==> config.mk <==
export PLATFORM = ihp-sg13g2
export DESIGN_NAME = pipeline_hazard_ctrl
export DESIGN_NICKNAME = d
export VERILOG_FILES = /design/src/rtl/hazard_pkg.sv /design/src/rtl/load_scoreboard.sv /design/src/rtl/pipeline_hazard_ctrl.sv
export SDC_FILE = /design/constraint.sdc
export NUM_CORES = 1
export LEC_CHECK = 0
export BUFFER_PORTS_ARGS = -buffer_cell sg13g2_buf_2
export CORE_MARGIN = 24
export CORE_UTILIZATION = 45
export DETAILED_ROUTE_END_ITERATION = 8
export PLACE_DENSITY = 0.74
export SETUP_SLACK_MARGIN = 0.02
export SYNTH_ARGS = -nofsm -noshare
export SYNTH_HDL_FRONTEND = slang
export SYNTH_SLANG_ARGS = --single-unit
==> constraint.sdc <==
create_clock -name clk -period 1.9 [get_ports clk]
set_clock_uncertainty 0.2 [all_clocks]
set_input_delay 0.19 -clock clk [delete_from_list [all_inputs] [get_ports clk]]
set_output_delay 0.19 -clock clk [all_outputs]
set_load 0.01 [all_outputs]
==> src/rtl/hazard_pkg.sv <==
// rtl/hazard_pkg.sv - shared types and parameter limits for the hazard controller
package hazard_pkg;

  localparam int REG_AW_DEFAULT = 5;

  localparam int LOAD_LAT_MIN     = 1;
  localparam int LOAD_LAT_MAX     = 7;
  localparam int FLUSH_CYCLES_MIN = 1;
  localparam int FLUSH_CYCLES_MAX = 4;

  // Widths sized for the maximum legal LOAD_LAT-1 and FLUSH_CYCLES-1.
  localparam int BUSY_W      = 3;
  localparam int FLUSH_CNT_W = 2;

  typedef enum logic {
    ST_RUN   = 1'b0,
    ST_FLUSH = 1'b1
  } hazardState_e;

  function automatic int clampInt(input int value, input int lo, input int hi);
    if (value < lo) return lo;
    if (value > hi) return hi;
    return value;
  endfunction

endpackage

==> src/rtl/load_scoreboard.sv <==
// rtl/load_scoreboard.sv - per-register load countdown and per-operand hit lookup
module load_scoreboard
  import hazard_pkg::*;
#(
  parameter int NUM_SRC  = 2,
  parameter int LOAD_LAT = 1,
  parameter int REG_AW   = REG_AW_DEFAULT
) (
  input  logic                      clk,
  input  logic                      rst_n,
  input  logic                      advance,
  input  logic                      ex_valid,
  input  logic                      ex_mem_read,
  input  logic [REG_AW-1:0]         ex_rd,
  input  logic [NUM_SRC*REG_AW-1:0] id_rs,
  input  logic [NUM_SRC-1:0]        id_rs_used,
  output logic [NUM_SRC-1:0]        hit
);

  localparam int NUM_REGS = 1 << REG_AW;
  localparam logic [BUSY_W-1:0] BusyLoad = BUSY_W'(LOAD_LAT - 1);

  logic [BUSY_W-1:0] busy [NUM_REGS];
  logic              liveLoad;
  logic              loadIssue;

  assign liveLoad  = ex_valid & ex_mem_read;
  assign loadIssue = liveLoad & (ex_rd != '0);

  // A load in ID/EX covers its own cycle combinationally; the counter covers
  // the remaining LOAD_LAT-1 cycles, so LOAD_LAT=1 never leaves a count behind.
  always_ff @(posedge clk or negedge rst_n) begin
    if (!rst_n) begin
      for (int i = 0; i < NUM_REGS; i++) begin
        busy[i] <= '0;
      end
    end else if (advance) begin
      for (int i = 0; i < NUM_REGS; i++) begin
        if (loadIssue && (ex_rd == REG_AW'(i))) begin
          busy[i] <= BusyLoad;
        end else if (busy[i] != '0) begin
          busy[i] <= busy[i] - BUSY_W'(1);
        end
      end
    end
  end

  for (genvar k = 0; k < NUM_SRC; k++) begin : gOperand
    logic [REG_AW-1:0] rs;
    assign rs     = id_rs[k*REG_AW +: REG_AW];
    assign hit[k] = id_rs_used[k] && (rs != '0) &&
                    ((busy[rs] != '0) || (liveLoad && (ex_rd == rs)));
  end

endmodule

==> src/rtl/pipeline_hazard_ctrl.sv <==
// rtl/pipeline_hazard_ctrl.sv - load-use stall, branch flush and freeze control
module pipeline_hazard_ctrl
  import hazard_pkg::*;
#(
  parameter int NUM_SRC      = 2,
  parameter int LOAD_LAT     = 1,
  parameter int FLUSH_CYCLES = 1,
  parameter int REG_AW       = REG_AW_DEFAULT
) (
  input  logic                      clk,
  input  logic                      rst_n,
  input  logic                      ex_valid,
  input  logic                      ex_mem_read,
  input  logic [REG_AW-1:0]         ex_rd,
  input  logic [NUM_SRC*REG_AW-1:0] id_rs,
  input  logic [NUM_SRC-1:0]        id_rs_used,
  input  logic                      branch_taken,
  input  logic                      mem_wait,
  output logic                      stall,
  output logic                      pc_write,
  output logic                      if_id_write,
  output logic                      id_ex_bubble,
  output logic                      flush,
  output logic [NUM_SRC-1:0]        hazard_src,
  output logic [15:0]               stall_count
);

  localparam int LoadLatC    = clampInt(LOAD_LAT, LOAD_LAT_MIN, LOAD_LAT_MAX);
  localparam int FlushCycC   = clampInt(FLUSH_CYCLES, FLUSH_CYCLES_MIN, FLUSH_CYCLES_MAX);
  localparam logic [FLUSH_CNT_W-1:0] FlushLoad = FLUSH_CNT_W'(FlushCycC - 1);

  hazardState_e             state;
  hazardState_e             nextState;
  logic [FLUSH_CNT_W-1:0]   flushCnt;
  logic [FLUSH_CNT_W-1:0]   nextFlushCnt;
  logic [NUM_SRC-1:0]       hit;

  load_scoreboard #(
    .NUM_SRC  (NUM_SRC),
    .LOAD_LAT (LoadLatC),
    .REG_AW   (REG_AW)
  ) uScoreboard (
    .clk         (clk),
    .rst_n       (rst_n),
    .advance     (!mem_wait),
    .ex_valid    (ex_valid),
    .ex_mem_read (ex_mem_read),
    .ex_rd       (ex_rd),
    .id_rs       (id_rs),
    .id_rs_used  (id_rs_used),
    .hit         (hit)
  );

  always_ff @(posedge clk or negedge rst_n) begin
    if (!rst_n) begin
      state    <= ST_RUN;
      flushCnt <= '0;
    end else begin
      state    <= nextState;
      flushCnt <= nextFlushCnt;
    end
  end

  // Priority: reset, freeze, flush (FLUSH state or newly accepted branch), stall.
  always_comb begin
    nextState    = state;
    nextFlushCnt = flushCnt;
    stall        = 1'b0;
    id_ex_bubble = 1'b0;
    flush        = 1'b0;
    pc_write     = 1'b1;
    if_id_write  = 1'b1;
    hazard_src   = rst_n ? hit : '0;

    if (!rst_n) begin
      nextState    = ST_RUN;
      nextFlushCnt = '0;
    end else if (mem_wait) begin
      pc_write    = 1'b0;
      if_id_write = 1'b0;
    end else if (state == ST_FLUSH) begin
      // Any branch_taken here belongs to a squashed instruction.
      flush = 1'b1;
      if (flushCnt <= FLUSH_CNT_W'(1)) begin
        nextState    = ST_RUN;
        nextFlushCnt = '0;
      end else begin
        nextFlushCnt = flushCnt - FLUSH_CNT_W'(1);
      end
    end else if (branch_taken) begin
      flush = 1'b1;
      if (FlushLoad != '0) begin
        nextState    = ST_FLUSH;
        nextFlushCnt = FlushLoad;
      end
    end else if (|hit) begin
      stall        = 1'b1;
      id_ex_bubble = 1'b1;
      pc_write     = 1'b0;
      if_id_write  = 1'b0;
    end
  end

  always_ff @(posedge clk or negedge rst_n) begin
    if (!rst_n) begin
      stall_count <= '0;
    end else if (stall && (stall_count != 16'hFFFF)) begin
      stall_count <= stall_count + 16'd1;
    end
  end

endmodule
==> ihp-sg13g2_excerpts/config.mk <==
# From ihp-sg13g2/config.mk (excerpt)
# The design's config.mk overrides what is set with ?=.
export DONT_USE_CELLS += \
sg13g2_lgcp_1 \
sg13g2_sighold \
sg13g2_slgcp_1 \
sg13g2_dfrbp_2
export CORE_MARGIN ?= 17.5
export PLACE_DENSITY ?= 0.65
export MIN_ROUTING_LAYER    ?= Metal2
export MAX_ROUTING_LAYER    ?= Metal5
==> ihp-sg13g2_excerpts/tech.lef <==
# From ihp-sg13g2/lef/sg13g2_tech.lef (excerpt)
LAYER Metal1
  TYPE ROUTING ;
  DIRECTION HORIZONTAL ;
  PITCH 0.42 ;
  WIDTH 0.16 ;
END Metal1
LAYER Metal2
  TYPE ROUTING ;
  DIRECTION VERTICAL ;
  PITCH 0.48 ;
  WIDTH 0.20 ;
END Metal2
LAYER Metal3
  TYPE ROUTING ;
  DIRECTION HORIZONTAL ;
  PITCH 0.42 ;
  WIDTH 0.20 ;
END Metal3
LAYER Metal4
  TYPE ROUTING ;
  DIRECTION VERTICAL ;
  PITCH 0.48 ;
  WIDTH 0.20 ;
END Metal4
LAYER Metal5
  TYPE ROUTING ;
  DIRECTION HORIZONTAL ;
  PITCH 0.42 ;
  WIDTH 0.20 ;
END Metal5
# From ihp-sg13g2/lef/sg13g2_stdcell.lef (excerpt)
SITE CoreSite
  CLASS CORE ;
  SIZE 0.48 BY 3.78 ;
END CoreSite
==> ihp-sg13g2_excerpts/setRC.tcl <==
# From ihp-sg13g2/setRC.tcl (excerpt)
# kohm/um and pF/um, for estimates until the routed wires are extracted.
set_layer_rc -layer Metal2 -resistance 2.53519E-03 -capacitance 1.69121E-04
set_layer_rc -layer Metal3 -resistance 1.54329E-03 -capacitance 1.82832E-04
set_layer_rc -layer Metal4 -resistance 6.31424E-04 -capacitance 1.66454E-04
set_layer_rc -layer Metal5 -resistance 6.84051E-04 -capacitance 8.57431E-05
set_wire_rc -signal -resistance 2.07259E-03 -capacitance 1.73072E-04
set_wire_rc -clock -resistance 2.48603E-03 -capacitance 1.44812E-04
==> ihp-sg13g2_excerpts/cells.lib <==
/* An excerpt, not the whole library; the values are those that the flow read. Cells: for some kinds
   of gate, the type with the most total area after synthesis of run 1. It also covers part of the
   worst setup path after layout of run 1. Delay tables are given for some arcs of that path, cut to
   the rows and columns near its slews and loads. Of an arc's conditions, only those that set its
   delay on the path are kept. Further tables are examples, with their first few index points only.
   Everything else is left out. */
/* ihp-sg13g2/lib/sg13g2_stdcell_typ_1p20V_25C.lib */
library (sg13g2_stdcell_typ_1p20V_25C) {
  delay_model : table_lookup;
  capacitive_load_unit (1,pf);
  leakage_power_unit : "1pW";
  time_unit : "1ns";
  voltage_unit : "1V";
  nom_temperature : 25;
  nom_voltage : 1.2;
  operating_conditions (sg13g2_stdcell_typ_1p20V_25C) {
    process : 1;
    temperature : 25;
    voltage : 1.2;
  }
  power_lut_template (POWER_7x7ds1) {
    variable_1 : input_transition_time;
    variable_2 : total_output_net_capacitance;
  }
  lu_table_template (TIMING_DELAY_7x7ds1) {
    variable_1 : input_net_transition;
    variable_2 : total_output_net_capacitance;
  }
  power_lut_template (passive_POWER_7x1ds1) {
    variable_1 : input_transition_time;
  }
  cell (sg13g2_a21oi_1) {
    area : 9.072;
    cell_leakage_power : 114.477;
    pin (Y) {
      direction : "output";
      function : "!((A1*A2)+B1)";
    }
    pin (A1) {
      direction : "input";
      capacitance : 0.00301392;
      rise_capacitance : 0.00298592;
      fall_capacitance : 0.00304192;
    }
    pin (A2) {
      direction : "input";
      capacitance : 0.00304949;
      rise_capacitance : 0.00309582;
      fall_capacitance : 0.00300316;
    }
    pin (B1) {
      direction : "input";
      capacitance : 0.00287829;
      rise_capacitance : 0.0029488;
      fall_capacitance : 0.00280779;
    }
  }
  cell (sg13g2_a221oi_1) {
    area : 14.5152;
    pin (Y) {
      direction : "output";
      function : "!((A1*A2)+(B1*B2)+C1)";
      timing () {
        related_pin : "A2";
        timing_sense : negative_unate;
        timing_type : combinational;
        when : "(A1 * !B1 * !B2 * !C1)";
        cell_fall (TIMING_DELAY_7x7ds1) {
          index_1 ("0.0186, 0.0966, 0.174");
          index_2 ("0.001, 0.0234");
          values ( \
            "0.0552026, 0.155315", \
            "0.0883934, 0.192661", \
            "0.112074, 0.226075" \
          );
        }
      }
    }
    pin (A1) {
      direction : "input";
      capacitance : 0.00296655;
      rise_capacitance : 0.00294125;
      fall_capacitance : 0.00299185;
    }
    pin (A2) {
      direction : "input";
      capacitance : 0.00300247;
      rise_capacitance : 0.00305076;
      fall_capacitance : 0.00295419;
    }
    pin (B1) {
      direction : "input";
      capacitance : 0.00292453;
      rise_capacitance : 0.00291621;
      fall_capacitance : 0.00293285;
    }
    pin (B2) {
      direction : "input";
      capacitance : 0.00302059;
      rise_capacitance : 0.00308525;
      fall_capacitance : 0.00295594;
    }
    pin (C1) {
      direction : "input";
      capacitance : 0.0028559;
      rise_capacitance : 0.00293337;
      fall_capacitance : 0.00277843;
    }
  }
  cell (sg13g2_buf_2) {
    area : 9.072;
    pin (X) {
      direction : "output";
      function : "A";
      timing () {
        related_pin : "A";
        timing_sense : positive_unate;
        timing_type : combinational;
        cell_fall (TIMING_DELAY_7x7ds1) {
          index_1 ("0.0186, 0.0966, 0.174");
          index_2 ("0.001, 0.0468");
          values ( \
            "0.0610477, 0.122568", \
            "0.0973287, 0.160149", \
            "0.121182, 0.185907" \
          );
        }
      }
    }
    pin (A) {
      direction : "input";
      capacitance : 0.00261926;
      rise_capacitance : 0.002663;
      fall_capacitance : 0.00257552;
    }
  }
  cell (sg13g2_dfrbpq_1) {
    area : 48.9888;
    cell_leakage_power : 510.516;
    pin (Q) {
      direction : "output";
      function : "IQ";
    }
    pin (CLK) {
      direction : "input";
      capacitance : 0.00276968;
      rise_capacitance : 0.00296935;
      fall_capacitance : 0.00253673;
      internal_power () {
        rise_power (passive_POWER_7x1ds1) {
          index_1 ("0.0186, 0.0966");
          values ( \
            "0.0110468, 0.0106605" \
          );
        }
      }
    }
    pin (D) {
      direction : "input";
      capacitance : 0.00141962;
      rise_capacitance : 0.00140953;
      fall_capacitance : 0.00142972;
    }
    pin (RESET_B) {
      direction : "input";
      capacitance : 0.00508666;
      rise_capacitance : 0.00509659;
      fall_capacitance : 0.00507838;
    }
    ff (IQ,IQN) {
      clear : "RESET_B'";
      clocked_on : "CLK";
      next_state : "D";
    }
  }
  cell (sg13g2_dfrbpq_2) {
    area : 50.8032;
    pin (Q) {
      direction : "output";
      function : "IQ";
      timing () {
        related_pin : "CLK";
        timing_sense : non_unate;
        timing_type : rising_edge;
        cell_fall (TIMING_DELAY_7x7ds1) {
          index_1 ("0.0186, 0.0966");
          index_2 ("0.001, 0.0468, 0.078");
          values ( \
            "0.166796, 0.229169, 0.264228", \
            "0.204373, 0.266674, 0.301771" \
          );
        }
      }
    }
    pin (CLK) {
      direction : "input";
      capacitance : 0.00277906;
      rise_capacitance : 0.00297907;
      fall_capacitance : 0.00254571;
    }
    pin (D) {
      direction : "input";
      capacitance : 0.00142328;
      rise_capacitance : 0.00141333;
      fall_capacitance : 0.00143324;
    }
    pin (RESET_B) {
      direction : "input";
      capacitance : 0.00513072;
      rise_capacitance : 0.00514108;
      fall_capacitance : 0.00512209;
    }
    ff (IQ,IQN) {
      clear : "RESET_B'";
      clocked_on : "CLK";
      next_state : "D";
    }
  }
  cell (sg13g2_inv_1) {
    area : 5.4432;
    cell_leakage_power : 63.0032;
    pin (Y) {
      direction : "output";
      function : "!(A)";
    }
    pin (A) {
      direction : "input";
      capacitance : 0.00286745;
      rise_capacitance : 0.0029192;
      fall_capacitance : 0.00281571;
    }
  }
  cell (sg13g2_nand2_1) {
    area : 7.2576;
    cell_leakage_power : 81.2456;
    pin (Y) {
      direction : "output";
      function : "!(A*B)";
    }
    pin (A) {
      direction : "input";
      capacitance : 0.00288593;
      rise_capacitance : 0.00292764;
      fall_capacitance : 0.00284422;
    }
    pin (B) {
      direction : "input";
      capacitance : 0.00297812;
      rise_capacitance : 0.00309603;
      fall_capacitance : 0.0028602;
    }
  }
  cell (sg13g2_nor3_2) {
    area : 16.3296;
    pin (Y) {
      direction : "output";
      function : "!(A+B+C)";
      timing () {
        related_pin : "C";
        timing_sense : negative_unate;
        timing_type : combinational;
        cell_rise (TIMING_DELAY_7x7ds1) {
          index_1 ("0.0966, 0.174");
          index_2 ("0.001, 0.0468");
          values ( \
            "0.0695274, 0.282839", \
            "0.0837911, 0.313448" \
          );
        }
      }
    }
    pin (A) {
      direction : "input";
      capacitance : 0.00575969;
      rise_capacitance : 0.00569391;
      fall_capacitance : 0.00582547;
    }
    pin (B) {
      direction : "input";
      capacitance : 0.0057518;
      rise_capacitance : 0.00575015;
      fall_capacitance : 0.00575344;
    }
    pin (C) {
      direction : "input";
      capacitance : 0.00557185;
      rise_capacitance : 0.00574315;
      fall_capacitance : 0.00540054;
    }
  }
  cell (sg13g2_o21ai_1) {
    area : 9.072;
    cell_leakage_power : 126.64;
    pin (Y) {
      direction : "output";
      function : "!((A1+A2)*B1)";
      timing () {
        related_pin : "A2";
        timing_sense : negative_unate;
        timing_type : combinational;
        cell_rise (TIMING_DELAY_7x7ds1) {
          index_1 ("0.0186, 0.0966, 0.174");
          index_2 ("0.001, 0.0234, 0.039");
          values ( \
            "0.0584838, 0.216364, 0.323736", \
            "0.0878974, 0.251992, 0.359716", \
            "0.108542, 0.286795, 0.394957" \
          );
        }
      }
      internal_power () {
        related_pin : "B1";
        rise_power (POWER_7x7ds1) {
          index_1 ("0.0186, 0.0966, 0.174");
          index_2 ("0.001, 0.0234");
          values ( \
            "0.00172614, 0.00224959", \
            "0.00156982, 0.00200902", \
            "0.00172095, 0.00186158" \
          );
        }
      }
    }
    pin (A1) {
      direction : "input";
      capacitance : 0.00337155;
      rise_capacitance : 0.00346418;
      fall_capacitance : 0.00327892;
    }
    pin (A2) {
      direction : "input";
      capacitance : 0.0033406;
      rise_capacitance : 0.00352754;
      fall_capacitance : 0.00315366;
    }
    pin (B1) {
      direction : "input";
      capacitance : 0.00320963;
      rise_capacitance : 0.00329962;
      fall_capacitance : 0.00311964;
    }
  }
  cell (sg13g2_or4_1) {
    area : 14.5152;
    pin (X) {
      direction : "output";
      function : "(A+B+C+D)";
      timing () {
        related_pin : "C";
        timing_sense : positive_unate;
        timing_type : combinational;
        cell_fall (TIMING_DELAY_7x7ds1) {
          index_1 ("0.0186, 0.0966");
          index_2 ("0.001, 0.0234");
          values ( \
            "0.166238, 0.252877", \
            "0.191865, 0.279143" \
          );
        }
      }
    }
    pin (A) {
      direction : "input";
      capacitance : 0.00258785;
      rise_capacitance : 0.00260102;
      fall_capacitance : 0.00257468;
    }
    pin (B) {
      direction : "input";
      capacitance : 0.00249715;
      rise_capacitance : 0.00253225;
      fall_capacitance : 0.00246206;
    }
    pin (C) {
      direction : "input";
      capacitance : 0.00246439;
      rise_capacitance : 0.00251537;
      fall_capacitance : 0.00241342;
    }
    pin (D) {
      direction : "input";
      capacitance : 0.00238229;
      rise_capacitance : 0.00248657;
      fall_capacitance : 0.00227801;
    }
  }
}
# Cells and area after synthesis of run 1, for the excerpt's cell types
# cell n total_area_um2
set synth_cell_usage {}
lappend synth_cell_usage {dfrbpq_1 115 5633.7}
lappend synth_cell_usage {o21ai_1 91 825.6}
lappend synth_cell_usage {a21oi_1 88 798.3}
lappend synth_cell_usage {nand2_1 67 486.3}
lappend synth_cell_usage {inv_1 79 430.0}
lappend synth_cell_usage {nor3_2 15 244.9}
lappend synth_cell_usage {a221oi_1 7 101.6}
lappend synth_cell_usage {or4_1 4 58.1}
lappend synth_cell_usage {buf_2 1 9.1}
lappend synth_cell_usage {{types not in the excerpt (29)} 326 3512.5}
lappend synth_cell_usage {total 793 12100.0}

# Slew, load and delay along the final worst setup path of run 1
# Loads are pin plus wire capacitance. Wire resistance can move a delay away from a plain table lookup.
dict set report layout_launch {
  path_kind {reg2out}
  launch_clock_arrival_ns 0.3712
}
# cell arc edges input_wire_delay_ns in_slew_ns fanout load_pF cell_delay_ns
set layout_arcs {}
lappend layout_arcs {dfrbpq_2 {CLK to Q} {rise to fall} 0.0000 0.0216 2 0.0122 0.1835}
lappend layout_arcs {nor3_2 {A to Y} {fall to rise} 0.0002 0.0320 2 0.0196 0.1574}
lappend layout_arcs {a221oi_1 {A2 to Y} {rise to fall} 0.0006 0.1539 1 0.0058 0.1300}
lappend layout_arcs {or4_1 {C to X} {fall to fall} 0.0001 0.0937 1 0.0070 0.2143}
lappend layout_arcs {o21ai_1 {A2 to Y} {fall to rise} 0.0001 0.0530 1 0.0055 0.1034}
lappend layout_arcs {nand4_1 {A to Y} {rise to fall} 0.0000 0.0916 2 0.0107 0.1618}
lappend layout_arcs {nor3_2 {C to Y} {fall to rise} 0.0001 0.1530 3 0.0259 0.2019}
lappend layout_arcs {buf_2 {A to X} {rise to rise} 0.0007 0.2022 2 0.0138 0.1446}
lappend layout_arcs {nor2b_2 {A to Y} {rise to fall} 0.0002 0.0453 2 0.0084 0.0372}
lappend layout_arcs {buf_2 {A to X} {fall to fall} 0.0000 0.0319 1 0.0149 0.0858}
dict set report layout_capture {
  t_arrival_ns 1.7936
  t_required_ns 1.5100
  path_slack_ns -0.2836
}

==> results of run 1 <==
-- cells in the final DEF, fill, tap and decap left out, drive strengths merged --
master and count:
and3 1, a22oi 6, nand3 34, dlygate4sd3 5, nand3b 2, dfrbpq 115
and2 13, xnor2 8, nand2 69, a221oi 7, and4 1, nor3 55
mux4 7, mux2 11, xor2 15, nor4 13, a21oi 88, or3 4
nor2 52, a21o 13, o21ai 91, nand2b 34, buf 275, or4 5
or2 4, nand4 12, nor2b 14, inv 93
-- sequential cells by signal (all words and copies together), names as in the netlist --
signal            cells
state                 1
stall_count          16
uScoreboard.busy     96
flushCnt              2
-- power breakdown --
part           switching, uW  internal (uW)  total (uW)
registers               41.8           3380        3420
clock network           1010           2510        3520
logic                    307            236         544
total                   1350           6120        7480
-- metrics by stage --
stage	hold slack, ns	TNS [ns]
global placement	0.07868	-0.1126
floorplan	0.06421	-0.02182
detailed placement	0.08839	-0.7598
finish	0.01961	-1.557
global route	0.02673	-4.010
CTS	0.002362	-1.528
-- cells by family (layout without fill, tap and decap cells) --
family | Yosys count | after routing
AND/OR/NAND/NOR | 313 | 313
AO/OA/AOI/OAI | 205 | 205
buffers and inverters | 119 | 373
flip-flops | 115 | 115
XOR/XNOR | 23 | 23
multiplexers | 18 | 18
-- final timing paths --
path / from / endpoint / slack (ns) / cells past startpoint
min in group asynchronous: rst_n / uScoreboard.busy[30]$_DFFE_PN0P_ / 0.42 / 3
min reg2reg: uScoreboard.busy[35]$_DFFE_PN0P_ / uScoreboard.busy[35]$_DFFE_PN0P_ / 0.09 / 2
max reg2reg: uScoreboard.busy[76]$_DFFE_PN0P_ / stall_count[1]$_DFFE_PN0P_ / -0.05 / 11
max in group asynchronous: rst_n / stall_count[5]$_DFFE_PN0P_ / 0.21 / 6
min: mem_wait / uScoreboard.busy[7]$_DFFE_PN0P_ / 0.02 / 4
max: uScoreboard.busy[76]$_DFFE_PN0P_ / stall / -0.28 / 9
-- critical path, delay by kind of cell (launching register included) --
kind            cells  cell delay (ns)
compound gates      2             0.23
flops               1             0.18
buf+inv             2             0.23
simple gates        5             0.77
-- what timing repair did --
action,CTS,global route
hold endpoints to repair,21,0
setup buffers,8,2
gates resized for setup,8,7
pin swaps,11,4
endpoints found under the setup margin,11,22
hold buffers,5,0
-- final cells by class --
| type | count | area (um2) |
|---|---|---|
| fillers | 1375 | 10700 |
| flip-flops and latches | 115 | 5641 |
| repair buffers | 231 | 1929 |
| inverters | 80 | 440.9 |
| clock inverters | 13 | 70.76 |
| multi-input cells | 559 | 5699 |
| clock buffers | 49 | 1504 |
-- metal layers --
layer / track usage [%] / wire [um] / vias up
Metal1: - / - / 3329
Metal3: 10.98 / 9927 / 177
Metal5: 0 / 34 / -
Metal4: 0 / 1112 / 2
Metal2: 19.82 / 14100 / 2950
==> impl_metrics.ini, run 1 <==
[synthesis]
netlist_top_cells_count = 115 x dfrbpq_1, 91 x o21ai_1, 88 x a21oi_1, 79 x inv_1, 67 x nand2_1
avgSynthCellArea_um2 = 15.26
synth_top_area_share_pct = 46.56
synth_area_leader_cell = dfrbpq_1
synth_compound_area_share_pct = 16.16
synth_top_flop_cell = dfrbpq_1
ys_seq_area_share_pct = 46.56
synthesis.area_mm2 = 0.01210
ys_warn_count = 1
syn-num-nets = 816
yosys.cell_count.top_type = dfrbpq_1
muxShareOfSynthArea_pct = 3.854
synth_simple_gate_area_share_pct = 23.95
synth_area_leaders = dfrbpq_1 47%, o21ai_1 6.8%, a21oi_1 6.6%
syn_inst = 793
synth_xor_area_share_pct = 2.759
synth_comb_area_leader = simple AND/OR/NAND/NOR gates
ys_seq_elements = 115
ys_types = 38

[worst_setup_path]
start_kind = flop
max_stage_delay_ns = 0.21
crit_type = reg -> out
cp_cell_sequence = nor3_2 > a221oi_1 > or4_1 > o21ai_1 > nand4_1 > nor3_2 > buf_2 > nor2b_2 > buf_2
end_kind = primary output
path_max_fanout = 3
cp.required_ns = 1.51
slowest_stage = or4_1
arrival_ns = 1.79

[grt]
grt.total_usage_pct = 7.460
antenna_found_initial = 0
grt_max_degree = 17
first_global_vias = 6265
grt_overflow = 0
grt_pass1_wl_um = 39360

[sta]
slew-limit-headroom_pct = 81.68
fin_crit_ns = 2.184
slew_viol_final = 0
layout_setup_ws_ns = -0.2836
finalCritPeriodShare_pct = 114.9
worstMarginPinSlew_ns = 0.4595
drv_fanout = 1
rsz0062_at_grt = true
max_clock_freq_ghz = 0.4580
finalHoldViolations = 0
setup_viol = 16

[floorplan]
start_util_pct = 46.56
coreArea_mm2 = 0.02599
pin_count = 46
num_rows = 42
die_area_mm2 = 0.04494
chipHeight_um = 212.0
taps = 0
die_x_um = 212.0

[pwr]
report.power.total_uw = 7481
power.leakage_uw = 0.7704
vdd_drop_max_uv = 10040
power.density_mw_per_mm2 = 489.4

[job]
timing.max_cap.violations = 0

[route]
drt-initial-drc-count = 474
drt-total-wl_um = 25180
drc = 0
vias = 6458
wl_per_cell_um = 24.05
ant_nets = 0
firstDrtPassIters = 4
routed_via_density = 6.168

[clock_network]
clock_sinks = 115
cts_tree = built
cts_root_buf = buf_8
max-clock-path-buffers = 3
insertion_delay_ns = 0.38
h-tree-depth = 5
cts_buffers = 49
path_clk_slew_ns = 0.02

[placed_design]
hpwl_um = 18540
gp_congestion = 0.5052
place_inst = 974
place.port_buffers = 45
placed_area_mm2 = 0.01351
place_ws_ns = -0.09014

[status]
violations = fanout limit, setup timing
outcome = finished, violations left

[layout]
areaGrowthSynthToFinish_pct = 26.32
nets = 1059
post-route-util_pct = 58.82
diodes = 0
fin_cells = 1047
final_cell_area_mm2 = 0.01528
drive_gt1_share_pct = 15.57

[worst_hold_path]
hold_class = in -> reg
Power figures use the tool's default switching activity.
==> inputs of run 2 (changes only) <==
Settings changed: RECOVER_POWER from default to 50.
==> impl_metrics.ini, run 2 (same netlist as run 1, synthesis figures left out) <==
[pwr]
pwr-share-seq_pct = 45.8
internal_power_uw = 6112
power.density_mw_per_mm2 = 489.5
p_sw_uw = 1349
comb_power_share_pct = 7.2
clkPwrFrac_pct = 47.1
power.leakage_uw = 0.7700
p_sw_share_pct = 18.08
vdd_drop_max_uv = 9944

[worst_setup_path]
max_stage_delay_ns = 0.21
crit_family = simple AND/OR/NAND/NOR gates
critPathBufInv = 2
arrival_ns = 1.80
crit_type = reg -> out
cp_cell_sequence = nor3_2 > a221oi_1 > or4_1 > o21ai_1 > nand4_1 > nor3_2 > buf_2 > nor2b_2 > buf_2
end_kind = primary output
cp.required_ns = 1.51
start_kind = flop
slowest_stage = or4_1
r2r_slack_ns = -0.06
path_max_fanout = 3

[grt]
first_global_vias = 6265
grt_pass1_wl_um = 39360
antenna_found_initial = 0
grt.total_usage_pct = 7.460
grt_max_degree = 17
grt_overflow = 0

[floorplan]
die_x_um = 212.0
num_rows = 42
die_area_mm2 = 0.04494
taps = 0
chipHeight_um = 212.0
pin_count = 46
start_util_pct = 46.56
coreArea_mm2 = 0.02599

[sta]
finalCritPeriodShare_pct = 115.1
worstMarginPinSlew_ns = 0.4622
max_clock_freq_ghz = 0.4571
finalHoldViolations = 0
hold_ws_ns = 0.04882
layout_setup_ws_ns = -0.2877
slew_viol_final = 0
rsz0062_at_grt = true
slew-limit-headroom_pct = 81.57
fin_crit_ns = 2.188
drv_fanout = 1
setup_viol = 20

[placed_design]
place.port_buffers = 45
gp_congestion = 0.5052
placed_area_mm2 = 0.01351
hpwl_um = 18540

[layout]
nFillCells = 1388
layout_common_cells = 175 x buf_1, 111 x dfrbpq_1, 92 x inv_1, 91 x o21ai_1, 87 x a21oi_1
final_cell_area_mm2 = 0.01524
regMostFlops = uScoreboard.busy
largest_register_ffs = 96
drive_gt1_share_pct = 13.47
nets = 1059
areaGrowthSynthToFinish_pct = 25.99
diodes = 0
final_common_cell = buf_1
top_regs = uScoreboard.busy (96), stall_count (16), flushCnt (2)

[status]
outcome = finished, violations left
violations = fanout limit, setup timing

[clock_network]
insertion_delay_ns = 0.38
path_clk_slew_ns = 0.02
max-clock-path-buffers = 3
cts_tree = built
cts_root_buf = buf_8
clock_sinks = 115
h-tree-depth = 5
cts_buffers = 49

[route]
drt-initial-drc-count = 464
ant_nets = 0
drc = 0
firstDrtPassIters = 5
wl_per_cell_um = 24.01
routed_via_density = 6.184
vias = 6475
drt-total-wl_um = 25140

[job]
timing.max_cap.violations = 0

[worst_hold_path]
hold_class = in -> reg
## run 2: changes by cell type in the layout (fill, tap and decap cells not counted)
cell	change
buf_2	-22
buf_1	+22
## run 2: stage by stage
| stage | instances | util (%) | total power, uW | setup TNS, ns | worst slack (ns) |
|---|---|---|---|---|---|
| 6_report | 1047 | 58.67 | 7462 | -1.870 | -0.2877 |
| 5_1_grt | 1047 | 58.67 | 7710 | -4.010 | -0.4471 |
| 4_1_cts | 1047 | 58.60 | 7492 | -1.528 | -0.2822 |
| 3_5_place_dp | 974 | 51.98 | 3960 | -0.7598 | -0.09014 |
| 3_3_place_gp | 974 | 51.98 | 3947 | -0.1126 | -0.02874 |
| 2_1_floorplan | 793 | - | 3751 | -0.02182 | -0.02182 |
## run 2: worst register-to-register path, stage delays in order (launching register included)
cell	delay [ns]
dfrbpq_2	0.18
nor3_2	0.16
a221oi_1	0.13
or4_1	0.21
o21ai_1	0.10
nand4_1	0.17
nor3_2	0.20
buf_1	0.14
buf_2	0.12
buf_8	0.09
nor3_2	0.04
xor2_1	0.09
## run 2: routing by layer
layer / vias up / global-route usage [%] / wire [um]
Metal5: - / 0 / 74
Metal3: 187 / 10.98 / 9882
Metal1: 3327 / - / -
Metal4: 4 / 0 / 1158
Metal2: 2957 / 19.82 / 14030
## run 2: cell type report
cell class | count | area (um2) | area share (%)
clock buffer | 49 | 1504 | 9.867
clock inverter | 13 | 70.76 | 0.4642
inverter | 80 | 440.9 | 2.892
multi-input combinational | 559 | 5699 | 37.38
sequential | 115 | 5641 | 37.00
timing repair buffer | 231 | 1889 | 12.39
## run 2: power by group through the flow
stage               registers [uW]  clock network [uW]  logic [uW]
finish                        3420                3510         534
global route                  3420                3710         581
CTS                           3420                3540         533
detailed placement            3440                   0         517
global placement              3440                   0         507
floorplan                     3450                   0         298
## run 2: worst paths after layout
path | start | end | cells after the start
worst min-delay path | ex_rd[1] | uScoreboard.busy[92]$_DFFE_PN0P_ | 5
max in group asynchronous | rst_n | stall_count[5]$_DFFE_PN0P_ | 6
worst max-delay path | uScoreboard.busy[76]$_DFFE_PN0P_ | id_ex_bubble | 9
worst max register to register | uScoreboard.busy[76]$_DFFE_PN0P_ | stall_count[1]$_DFFE_PN0P_ | 11
min in group asynchronous | rst_n | uScoreboard.busy[30]$_DFFE_PN0P_ | 3
worst min register to register | uScoreboard.busy[35]$_DFFE_PN0P_ | uScoreboard.busy[35]$_DFFE_PN0P_ | 2
## run 2: what timing repair did
action	in CTS	in global routing
pin swaps	11	4
setup buffers	8	2
gates resized for setup	8	7
hold buffers	5	0
hold endpoints to repair	21	0
endpoints found under the setup margin	11	22
==> inputs of run 3 (changes only) <==
Settings changed: ABC_AREA from default to 1.
==> impl_metrics.ini, run 3 <==
[placed_design]
gp_congestion = 0.5350
place_inst = 994
place.port_buffers = 45
placed_area_mm2 = 0.01288
hpwl_um = 18530

[sta]
finalHoldViolations = 0
fin_crit_ns = 1.970
slew-limit-headroom_pct = 90.76
layout_setup_ws_ns = -0.07035
slew_viol_final = 0
setup_viol = 5
rsz0062_at_grt = true
drv_fanout = 1
worstMarginPinSlew_ns = 0.2318
hold_ws_ns = 0.06219
finalCritPeriodShare_pct = 103.7
max_clock_freq_ghz = 0.5075

[worst_setup_path]
path_max_fanout = 4
end_kind = primary output
crit_type = reg -> out
arrival_ns = 1.58
cp.required_ns = 1.51
reg2reg_from = stall_count[2]$_DFFE_PN0P_
r2r_slack_ns = 0.01
start_kind = flop
crit_start = uScoreboard.busy[42]$_DFFE_PN0P_

[layout]
diodes = 0
top_regs = uScoreboard.busy (96), stall_count (16), flushCnt (2)
final_cell_area_mm2 = 0.01520
largest_register_ffs = 96
final_common_cell = inv_1
fin_cells = 1105
layout_common_cells = 148 x inv_1, 124 x buf_1, 111 x nand2_1, 94 x dfrbpq_1
drive_gt1_share_pct = 18.01
regMostFlops = uScoreboard.busy
nets = 1117
areaGrowthSynthToFinish_pct = 25.64

[synthesis]
syn_inst = 892
avgSynthCellArea_um2 = 13.57
synth_top_area_share_pct = 46.56
syn-num-nets = 915
ys_seq_elements = 115
yosys.cell_count.top_type = inv_1
ys_types = 26
synth_area_leader_cell = dfrbpq_1
ys_seq_area_share_pct = 46.56
ys_warn_count = 1
synthesis.area_mm2 = 0.01210
synth_area_leaders = dfrbpq_1 47%, nand2_1 7.6%, a21oi_1 6.7%
netlist_top_cells_count = 143 x inv_1, 127 x nand2_1, 115 x dfrbpq_1, 98 x nor2_1, 90 x a21oi_1
synth_top_flop_cell = dfrbpq_1

[grt]
grt_pass1_wl_um = 39570
grt_max_degree = 17
grt_overflow = 0
grt.total_usage_pct = 7.499
antenna_found_initial = 0
first_global_vias = 6270

[pwr]
power.leakage_uw = 0.7731
power.density_mw_per_mm2 = 702.6
vdd_drop_max_uv = 13760

[clock_network]
max-clock-path-buffers = 3
cts_buffers = 49
cts_tree = built
insertion_delay_ns = 0.38
cts_root_buf = buf_8
path_clk_slew_ns = 0.02
clock_sinks = 115
h-tree-depth = 5

[floorplan]
coreArea_mm2 = 0.02599
taps = 0
pin_count = 46
die_x_um = 212.0
start_util_pct = 46.56
chipHeight_um = 212.0
num_rows = 42
die_area_mm2 = 0.04494

[job]
timing.max_cap.violations = 0

[status]
violations = fanout limit, setup timing
outcome = finished, violations left

[route]
drt-total-wl_um = 25540
wl_metal2_um = 13900
firstDrtPassIters = 4
drt-initial-drc-count = 412
ant_nets = 0
dr_wl_metal3_um = 10440
routed.top_layer = Metal5
vias = 6659
drc = 0
wl_per_cell_um = 23.11
metal4_length_um = 1180
routed_via_density = 6.026

[worst_hold_path]
worstHoldStart = uScoreboard.busy[17]$_DFFE_PN0P_
hold_class = reg -> reg
==> run 3: what timing repair did <==
item / in CTS / in global routing
endpoints found under the hold margin: 15 / 0
gates resized for setup: 64 / 33
gates cloned: 0 / 0
pin swaps: 7 / 25
setup buffers: 15 / 34
hold buffers: 7 / 0
endpoints found under the setup margin: 6 / 22
==> run 3: final timing paths <==
path / endpoint / depth (start not counted)
max: if_id_write / 13
max reg2reg: stall_count[0]$_DFFE_PN0P_ / 12
min reg2reg: uScoreboard.busy[17]$_DFFE_PN0P_ / 2
min in group asynchronous: stall_count[1]$_DFFE_PN0P_ / 3
max in group asynchronous: uScoreboard.busy[80]$_DFFE_PN0P_ / 6
min: uScoreboard.busy[17]$_DFFE_PN0P_ / 2
==> run 3: power by group <==
part,switching [uW],internal [uW]
Sequential,426,4300
Clock,984,2510
Combinational,1390,1070
Total,2800,7880
==> run 3: logic make-up (layout without fill, tap and decap cells) <==
group	Yosys count	in the layout	share of synthesized area [%]
buffers and inverters	166	379	8.337
AND/OR/NAND/NOR	384	384	26.20
AO/OA/AOI/OAI	192	192	14.71
flip-flops	115	115	46.56
XOR/XNOR	35	35	4.199
==> run 3: layout make-up <==
type / count / area, um2
Clock inverter: 13 / 70.76
Sequential cell: 115 / 5672
Inverter: 143 / 796.5
Timing Repair Buffer: 174 / 1457
Fill cell: 1425 / 10780
Clock buffer: 49 / 1504
Multi-Input combinational cell: 611 / 5703
==> run 3: routing by layer <==
layer | vias to the layer above | GRT usage [%]
Metal1 | 3415 | -
Metal2 | 3064 | 19.48
Metal3 | 178 | 11.19
Metal4 | 2 | 0.2436
Metal5 | - | 0
==> run 3: per-stage QoR <==
stage | worst slack (ns) | power (uW) | setup TNS (ns) | util, %
after floorplan | -0.01705 | 6124 | -0.1570 | -
after global placement | -0.04626 | 6687 | -0.4132 | 49.57
after detailed placement | -0.04081 | 6771 | -0.2795 | 49.57
after CTS | -0.04289 | 10510 | -0.1710 | 57.46
after global routing | -0.2074 | 11210 | -1.621 | 58.50
final | -0.07035 | 10680 | -0.2841 | 58.50
==> run 3: worst max-delay path, cell delays in order (launching register included) <==
cell,delay [ns]
dfrbpq_1,0.19
inv_1,0.08
nand3_1,0.18
buf_1,0.11
nand2_1,0.04
nand3_1,0.11
nand2_1,0.06
nand2_1,0.05
nand3_1,0.05
nand2_2,0.08
nand2_2,0.04
a21oi_2,0.08
nor2b_2,0.07
buf_2,0.10
